$ cat src/rtl/l2_cache_control.sv
// L2 cache control FSM: sequences hit / write-back / allocate, keeps per-set
// tree pseudo-LRU state and hit/miss performance counters.
module l2_cache_control #(
   parameter int unsigned NUM_SETS = 8,
   parameter int unsigned CNT_W    = 32,
   localparam int unsigned IDX_W   = $clog2(NUM_SETS)
) (
   input  logic             clk_i,
   input  logic             rst_i,
   input  logic             mem_read_i,
   input  logic             mem_write_i,
   input  logic [IDX_W-1:0] set_index_i,
   input  logic             valid0_i,
   input  logic             valid1_i,
   input  logic             valid2_i,
   input  logic             valid3_i,
   input  logic             dirty0_i,
   input  logic             dirty1_i,
   input  logic             dirty2_i,
   input  logic             dirty3_i,
   input  logic             hit0_i,
   input  logic             hit1_i,
   input  logic             hit2_i,
   input  logic             hit3_i,
   input  logic             hit_any_i,
   input  logic             pmem_resp_i,
   output logic             mem_resp_o,
   output logic             idling_o,
   output logic             alloc_o,
   output logic [1:0]       lru_o,
   output logic             pmem_read_o,
   output logic             pmem_write_o,
   output logic             pmem_addr_sel_o,
   output logic             data_sel_o,
   output logic             dirty_in_o,
   output logic [CNT_W-1:0] hit_count_o,
   output logic [CNT_W-1:0] miss_count_o
);

   localparam logic [CNT_W-1:0] CntOne = {{(CNT_W-1){1'b0}}, 1'b1};

   typedef enum logic [1:0] {StIdle, StWriteback, StAllocate} state_e;

   state_e           state_q, state_d;
   logic [2:0]       plru_q [NUM_SETS];
   logic [2:0]       plru_cur, plru_upd;
   logic [CNT_W-1:0] hit_count_q, hit_count_d;
   logic [CNT_W-1:0] miss_count_q, miss_count_d;
   logic [3:0]       valid, dirty;
   logic [1:0]       victim, hit_way;
   logic             req, idle_hit, idle_miss;

   assign valid     = {valid3_i, valid2_i, valid1_i, valid0_i};
   assign dirty     = {dirty3_i, dirty2_i, dirty1_i, dirty0_i};
   assign req       = mem_read_i | mem_write_i;
   assign idle_hit  = (state_q == StIdle) & req & hit_any_i;
   assign idle_miss = (state_q == StIdle) & req & ~hit_any_i;

   // PLRU bits: [0]=b0 (root), [1]=b1 (ways 0/1), [2]=b2 (ways 2/3)
   assign plru_cur = plru_q[set_index_i];
   assign victim   = plru_cur[0] ? (plru_cur[2] ? 2'd3 : 2'd2)
                                 : (plru_cur[1] ? 2'd1 : 2'd0);
   assign lru_o    = victim;

   // Multiple hits are illegal; the lowest way wins.
   always_comb begin
      hit_way = 2'd0;
      if (hit0_i)      hit_way = 2'd0;
      else if (hit1_i) hit_way = 2'd1;
      else if (hit2_i) hit_way = 2'd2;
      else if (hit3_i) hit_way = 2'd3;
   end

   always_comb begin
      plru_upd = plru_cur;
      unique case (hit_way)
         2'd0: plru_upd = {plru_cur[2], 1'b1, 1'b1};
         2'd1: plru_upd = {plru_cur[2], 1'b0, 1'b1};
         2'd2: plru_upd = {1'b1, plru_cur[1], 1'b0};
         2'd3: plru_upd = {1'b0, plru_cur[1], 1'b0};
         default: plru_upd = plru_cur;
      endcase
   end

   always_comb begin
      hit_count_d  = hit_count_q;
      miss_count_d = miss_count_q;
      if (idle_hit)  hit_count_d  = hit_count_q + CntOne;
      if (idle_miss) miss_count_d = miss_count_q + CntOne;
   end

   always_ff @(posedge clk_i) begin
      if (rst_i) begin
         state_q      <= StIdle;
         hit_count_q  <= '0;
         miss_count_q <= '0;
         for (int i = 0; i < NUM_SETS; i++) begin
            plru_q[i] <= 3'b000;
         end
      end else begin
         state_q      <= state_d;
         hit_count_q  <= hit_count_d;
         miss_count_q <= miss_count_d;
         if (idle_hit) begin
            plru_q[set_index_i] <= plru_upd;
         end
      end
   end

   always_comb begin
      state_d = state_q;
      unique case (state_q)
         StIdle: begin
            if (idle_miss) begin
               state_d = (&valid && dirty[victim]) ? StWriteback : StAllocate;
            end
         end
         StWriteback: if (pmem_resp_i) state_d = StAllocate;
         StAllocate:  if (pmem_resp_i) state_d = StIdle;
         default:     state_d = StIdle;
      endcase
   end

   always_comb begin
      mem_resp_o      = 1'b0;
      idling_o        = 1'b0;
      alloc_o         = 1'b0;
      pmem_read_o     = 1'b0;
      pmem_write_o    = 1'b0;
      pmem_addr_sel_o = 1'b0;
      data_sel_o      = 1'b0;
      dirty_in_o      = 1'b1;
      unique case (state_q)
         StIdle: begin
            idling_o   = 1'b1;
            mem_resp_o = idle_hit;
         end
         StWriteback: begin
            pmem_write_o    = 1'b1;
            pmem_addr_sel_o = 1'b1;
         end
         StAllocate: begin
            pmem_read_o = 1'b1;
            alloc_o     = 1'b1;
            data_sel_o  = 1'b1;
            dirty_in_o  = 1'b0;
         end
         default: ;
      endcase
   end

   assign hit_count_o  = hit_count_q;
   assign miss_count_o = miss_count_q;

endmodule

$ cat config.mk
export PLATFORM = asap7
export DESIGN_NAME = l2_cache_control
export DESIGN_NICKNAME = d
export VERILOG_FILES = /design/src/rtl/l2_cache_control.sv
export SDC_FILE = /design/constraint.sdc
export NUM_CORES = 1
export LEC_CHECK = 0
export ABC_AREA = 0
export ABC_CLOCK_PERIOD_IN_PS = 230
export BUFFER_PORTS_ARGS = -buffer_cell BUFx2_ASAP7_75t_R
export CORE_MARGIN = 1.5
export CORE_UTILIZATION = 50
export CORNER = BC
export DETAILED_ROUTE_END_ITERATION = 8
export GPL_ROUTABILITY_DRIVEN = 0
export PLACE_DENSITY = 0.83
export SLEW_MARGIN = 20
export SYNTH_ARGS = -nofsm -noshare
export SYNTH_HDL_FRONTEND = slang
export SYNTH_SLANG_ARGS = --single-unit
$ cat constraint.sdc
# times in ps, capacitances in fF
create_clock -name clk_i -period 230 [get_ports clk_i]
set_input_delay 0 -clock clk_i [delete_from_list [all_inputs] [get_ports clk_i]]
set_output_delay 0 -clock clk_i [all_outputs]
set_load 10 [all_outputs]
==> summary.txt, run 1 <==
Floorplan
  • Site row count: 42
  • Die Ht: 14.7 um
  • Chip width: 14.7 um
  • Core ar.: 132 sq um
  • Die Area: 216 sq um
  • Initial Util: 51.7%
  • IO Pins: 95

Hold path
  • Worst hold path type: input pin to flop

Clock network
  • Worst-Skew Late Latency: 50 ps
  • Clk slew on worst S/H paths: 23 ps
  • H-Tree Level Count: 3
  • Sink Count: 90
  • CTS Buf Count: 9
  • Clock buffer depth: 2
  • Clock Tree Root: BUFx4
  • CTS tree: done

Worst setup path
  • Startpoint class of the critical path: flop
  • Max stage delay on crit path: 46 ps
  • CP Cell Sequence: OA211x2 -> NAND3x2 -> OR3x2 -> OR5x2 -> BUFx3 -> OR4x1 -> XNOR2x1 -> AND2x4
  • Critical Path RT: 271 ps
  • WS Path Type: flop to flop
  • Slowest-stage cell, CP: DFFHQNx1
  • CP arrival: 280 ps
  • Max FO, Critical Path: 5
  • R2r setup slk: -9 ps
  • CP Capture Type: flop

Power
  • Pwr/cell area: 13300 nW/um^2
  • Max VDD drop: 5.24 mV
  • Leak: 61.3 nW

Timing
  • Unrepaired setup endpoints after global routing: true
  • Final Worst Setup Slack: -8.95 ps
  • Rel. slew slack: 74.4%
  • Final Max Slew Viols: 0
  • Hold Violations, Final: 0
  • Worst clock skew: 4.56 ps
  • Final setup viols: 15
  • Worst hold slack: 1.18 ps
  • Final Cycle Share: 104%
  • Worst-Margin Slew: 81.8 ps
  • Max Freq: 4180 MHz
  • Fin crit period: 239 ps

GRT
  • GRT Util Overall: 8.10%
  • Vias in the first global route: 5059
  • Largest net degree at the start of global routing: 66
  • Global route total overflow: 0
  • Global-route wire length before repair: 2290 um

Place
  • Placement Setup Slack: -15.3 ps
  • Placed cells: 740
  • PortBufs: 94
  • DP Wirelength: 1090 um

Final layout
  • Synth-to-Final Area Change: 23.8%
  • Commonest non-fill, non-tap cells in the layout: 116 x BUFx2, 90 x DFFHQNx1, 80 x INVx1
  • Non-filler instance count after layout: 788
  • N_diodes: 0
  • Layout cell share with drive strength beyond 1: 47.4%
  • Commonest non-fill, non-tap cell in the layout: BUFx2
  • Nets: 721

Detailed routing
  • Initial drt markers: 98
  • Drt wl/cell: 1.83 um
  • Vias per Instance: 6.71
  • Drt first pass iters: 3
  • DRT antenna net count: 0
  • WL final: 1440 um
  • Via count: 5289
  • DRC viols: 0

Yosys
  • Synthesized flop and latch total: 90
  • Yosys Warn Count: 1
  • Synthesized cell area: 68.4 sq um
  • Net Count, Synth: 560
  • Ys flop type: DFFHQNx1
  • Post-synthesis sequential area ratio: 38.4%
  • Async SR Flop Fraction: 0%
  • Syn avg cell area: 0.127 sq um
  • Unique masters post-synth: 35
  • Cells after Synth: 539

Outcome
  • Violated checks: negative setup slack
  • Run status: finished with violations

Job
  • Max-cap violations: 0
-- cells by family (layout without fill, tap and decap cells) --
family	after synthesis	count (layout)	share of synthesized area [%]
buffers and inverters	110	274	8.57
flip-flops	90	90	38.4
XOR/XNOR	38	38	8.99
AND/OR/NAND/NOR	212	213	29.2
AO/OA/AOI/OAI	89	89	14.8
-- sequential cells by signal, summed over array words and instances, names as in the netlist --
register and flops:
state_q 2, miss_count_o 32, plru_q 24, hit_count_o 32
-- layout make-up --
cell class                 instances  area (sq um)
clock buffer                      14          1.65
multi-input combinational        340          36.6
clock inverter                     1        0.0729
tap                               84          2.45
sequential                        90          26.2
fill                             665          47.6
timing repair buffer             177          14.1
inverter                          82          3.62
-- what timing repair did --
| item | 4_1_cts | 5_1_grt |
|---|---|---|
| pin swaps | 5 | 12 |
| hold buffers | 21 | 0 |
| setup buffers | 6 | 5 |
| endpoints found under the setup margin | 16 | 19 |
| gates cloned | 1 | 0 |
| resized for setup | 2 | 6 |
| hold endpoints to repair | 24 | 0 |
-- Yosys cell counts (4+ instances only) --
| master | instances | area [sq um] |
|---|---|---|
| NAND2x1 | 38 | 3.32 |
| OA21x2 | 26 | 2.65 |
| OR2x2 | 10 | 0.875 |
| OR4x1 | 18 | 1.84 |
| DFFHQNx1 | 90 | 26.2 |
| BUFx2 | 24 | 1.75 |
| XNOR2x1 | 4 | 0.700 |
| AND2x2 | 41 | 3.59 |
| XNOR2x2 | 34 | 5.45 |
| OAI21x1 | 32 | 3.73 |
| OR3x1 | 35 | 3.06 |
| NOR2x1 | 11 | 0.962 |
| AND3x1 | 27 | 2.36 |
| INVx1 | 82 | 3.59 |
| AO21x1 | 11 | 0.962 |
| OA211x2 | 7 | 0.816 |
| OR5x1 | 18 | 2.10 |
-- metrics by stage --
stage               utilization (%)  area (sq um)  TNS, ps  total power [W]
floorplan                         -          68.6     -507         0.000738
global placement               60.6          80.1    -61.0         0.000766
detailed placement             60.6          80.1     -111         0.000767
CTS                            63.6          84.1    -41.7          0.00113
global route                   64.0          84.7     -141          0.00115
finish                         64.0          84.7    -71.7          0.00112
-- where the power goes --
group / switching (W) / internal [W] / leakage, nW / total [W]
Clock: 0.000193 / 0.000176 / 1.36 / 0.000369
Sequential: 0.00000605 / 0.000598 / 14.8 / 0.000604
Combinational: 0.0000910 / 0.0000601 / 45.1 / 0.000151
Total: 0.000290 / 0.000834 / 61.3 / 0.00112
-- metal layers --
metal	vias to the layer above	wire length (um)	global-route usage, %
M1	2116	-	-
M2	2820	513	16.9
M3	289	740	17.4
M4	64	127	2.35
M5	0	57	2.58
M6	0	0	0
M7	-	0	0
-- worst paths after layout --
check / from / cells past startpoint / to
setup reg to reg: state_q[1]$_SDFFE_PP0P_ / 8 / miss_count_o[30]$_SDFFE_PP0P_
hold / removal: hit1_i / 4 / plru_q[5][1]$_SDFFCE_PN0P_
setup / recovery: state_q[1]$_SDFFE_PP0P_ / 8 / miss_count_o[30]$_SDFFE_PP0P_
hold reg to reg: plru_q[2][1]$_SDFFCE_PN0P_ / 2 / plru_q[2][1]$_SDFFCE_PN0P_
-- critical path, delay by kind of cell (launching register included) --
kind,cells,cell delay [ps]
flip-flops,1,46
AO/OA/AOI/OAI,1,28
XOR/XNOR,1,11
buffers and inverters,1,18
AND/OR/NAND/NOR,5,125
Power figures use the tool's default switching activity.
==> run 2, diff against run 1 <==
- ABC_AREA: 0 -> 1
- ABC_CLOCK_PERIOD_IN_PS: 230 -> 200
- PLACE_DENSITY: 0.83 -> 0.82
- RECOVER_POWER: not set -> 100
- clock period: 230 -> 200 ps (I/O delays scaled with it)
==> run 2 against run 1 <==
The flow now finishes without violations. First-iteration DRC count grew 9.2%. Clock power rose by 30%. Via count up 26%. Routed wire length grew 24%. Register-to-register slack improved by 12 ps. Non-clock buffer count rose by 2. Sequential power increased by 14%. Critical path type unchanged. Critical endpoint is now state_q[0]$_SDFFE_PP0P_. Highest routed layer unchanged.
==> summary.txt, run 2 <==
Worst setup path
  • Startpoint class of the critical path: flop
  • Slowest-stage cell, CP: DFFHQNx1
  • Max FO, Critical Path: 4
  • CP Cell Sequence: NAND2x1 -> NAND2x1 -> NOR2x2 -> NOR2x2 -> NAND2x2 -> BUFx6f -> BUFx3 -> AOI21x1 -> OAI21x1 -> AOI21x1 -> NAND2x1 -> AOI21x1
  • Delay-heaviest family, CP: simple AND/OR/NAND/NOR gates
  • CP arrival: 233 ps
  • Max stage delay on crit path: 44 ps
  • CP Buf/Inv Count: 2
  • Critical Path RT: 236 ps
  • CP Capture Type: flop
  • WS Path Type: flop to flop

Final layout
  • Commonest non-fill, non-tap cells in the layout: 134 x INVx1, 132 x BUFx2, 90 x DFFHQNx1
  • N_diodes: 0
  • Layout cell share with drive strength beyond 1: 30.8%
  • Synth-to-Final Area Change: 21.8%
  • Final core utilization: 62.8%
  • Commonest non-fill, non-tap cell in the layout: INVx1
  • Nets: 912
  • Non-filler instance count after layout: 988

GRT
  • Grt peak-use layer: M2
  • Largest net degree at the start of global routing: 42
  • GR Util M4: 2.19%
  • Global route total overflow: 0
  • M2 usage: 20.6%
  • GRT Util Overall: 8.68%
  • M3 usage: 17.2%
  • Global-route wire length before repair: 2850 um
  • Vias in the first global route: 6096

Yosys
  • Yosys Warn Count: 1
  • Count leader, synth: INVx1
  • Synth area leaders: DFFHQNx1 32%, NAND2x1 9.0%, NOR2x1 8.1%
  • Top-area cell type share of the netlist area: 32.2%
  • Most area-hungry cell type in the Yosys netlist: DFFHQNx1
  • Async SR Flop Fraction: 0%
  • Cells after Synth: 723
  • Syn avg cell area: 0.113 sq um
  • Synthesized flop and latch total: 90
  • Synthesized cell area: 81.6 sq um
  • Unique masters post-synth: 31
  • Post-synth top cells: 136 x INVx1, 90 x DFFHQNx1, 84 x NAND2x1
  • Net Count, Synth: 744
  • Ys flop type: DFFHQNx1
  • Post-synthesis sequential area ratio: 32.2%

Job
  • Max-cap violations: 0

Floorplan
  • Die Ht: 15.8 um
  • Die Area: 249 sq um
  • Initial Util: 51.6%
  • Chip width: 15.8 um
  • Site row count: 46
  • IO Pins: 95
  • Core ar.: 158 sq um

Clock network
  • Clock buffer depth: 2
  • Clock Tree Root: BUFx4
  • CTS tree: done
  • Worst-Skew Late Latency: 50 ps
  • H-Tree Level Count: 3
  • CTS Buf Count: 9
  • Clk slew on worst S/H paths: 22 ps
  • Sink Count: 90

Power
  • Max VDD drop: 6.57 mV
  • Leak: 63.0 nW
  • Tot Pwr: 0.00140 W
  • Pwr/cell area: 14100 nW/um^2

Place
  • Placement Setup Slack: -2.70 ps
  • DP Wirelength: 1370 um
  • PortBufs: 94
  • Placed cells: 938

Hold path
  • Worst hold path type: input pin to flop

Timing
  • Fin crit period: 197 ps
  • Unrepaired setup endpoints after global routing: true
  • Final Max Slew Viols: 0
  • Final Worst Setup Slack: 3.25 ps
  • Worst-Margin Slew: 91.7 ps
  • Final setup viols: 0
  • Final Cycle Share: 98.4%
  • Rel. slew slack: 71.3%
  • Max Freq: 5080 MHz
  • Fin Setup TNS: 0 ps
  • Hold Violations, Final: 0
  • Worst clock skew: 3.82 ps

Detailed routing
  • Drt first pass iters: 4
  • Initial drt markers: 107
  • DRT antenna net count: 0
  • Drt wl/cell: 1.80 um
  • Vias per Instance: 6.76
  • M3 WL post-DR: 861 um
  • DRC viols: 0
  • M2 wire length: 685 um
  • WL final: 1780 um
  • M4 wire len: 187 um
  • Via count: 6682

Outcome
  • Run status: finished clean
[run 2: worst paths after layout]
kind	end	slack, ps	depth (start not counted)	from
min reg2reg	miss_count_o[2]$_SDFFE_PP0P_	41	1	miss_count_o[2]$_SDFFE_PP0P_
max	state_q[0]$_SDFFE_PP0P_	3	12	plru_q[7][0]$_SDFFCE_PN0P_
min	plru_q[6][2]$_SDFFCE_PN0P_	1	4	set_index_i[2]
max reg2reg	state_q[0]$_SDFFE_PP0P_	3	12	plru_q[7][0]$_SDFFCE_PN0P_
[run 2: tightest hold or removal path: stages]
cell and delay (ps):
BUFx2 16, AND2x4 20, AOI21x1 10, AO32x1 16
[run 2: cells by family after synthesis]
kind of cell / synth area share, %
compound gates: 20.3
buf+inv: 10.1
flops: 32.2
simple gates: 37.5
[run 2: routing by layer]
metal	vias up	share of wire, %
M7	-	0
M3	416	48
M2	3488	38
M1	2713	-
M6	0	0
M4	65	10
M5	0	2.6
[run 2: timing repair]
action	4_1_cts	5_1_grt
pin swaps	5	26
hold endpoints to repair	26	0
gates resized for setup	4	12
hold buffers	20	0
setup endpoints to repair	2	16
gates cloned	0	0
setup buffers	7	7
[run 2: stage by stage]
stage	hold slack (ps)	instance area, sq um
after floorplan	13.3	82.8
after global placement	27.4	94.8
after detailed placement	28.2	94.8
after CTS	0.164	99.1
after global routing	1.06	99.4
final	1.38	99.4
[run 2: where the power goes]
group          switching, W  leakage (nW)  internal, W
combinational      0.000148          46.5    0.0000874
sequential       0.00000500          14.8     0.000683
clock              0.000252          1.69     0.000228
[run 2: final cells by class]
class	instances	area, sq um
inverter	141	6.34
timing repair buffer	179	14.1
clock inverter	4	0.365
fill	883	58.9
clock buffer	12	1.66
tap	92	2.68
sequential	90	26.2
multi-input combinational	470	48.0
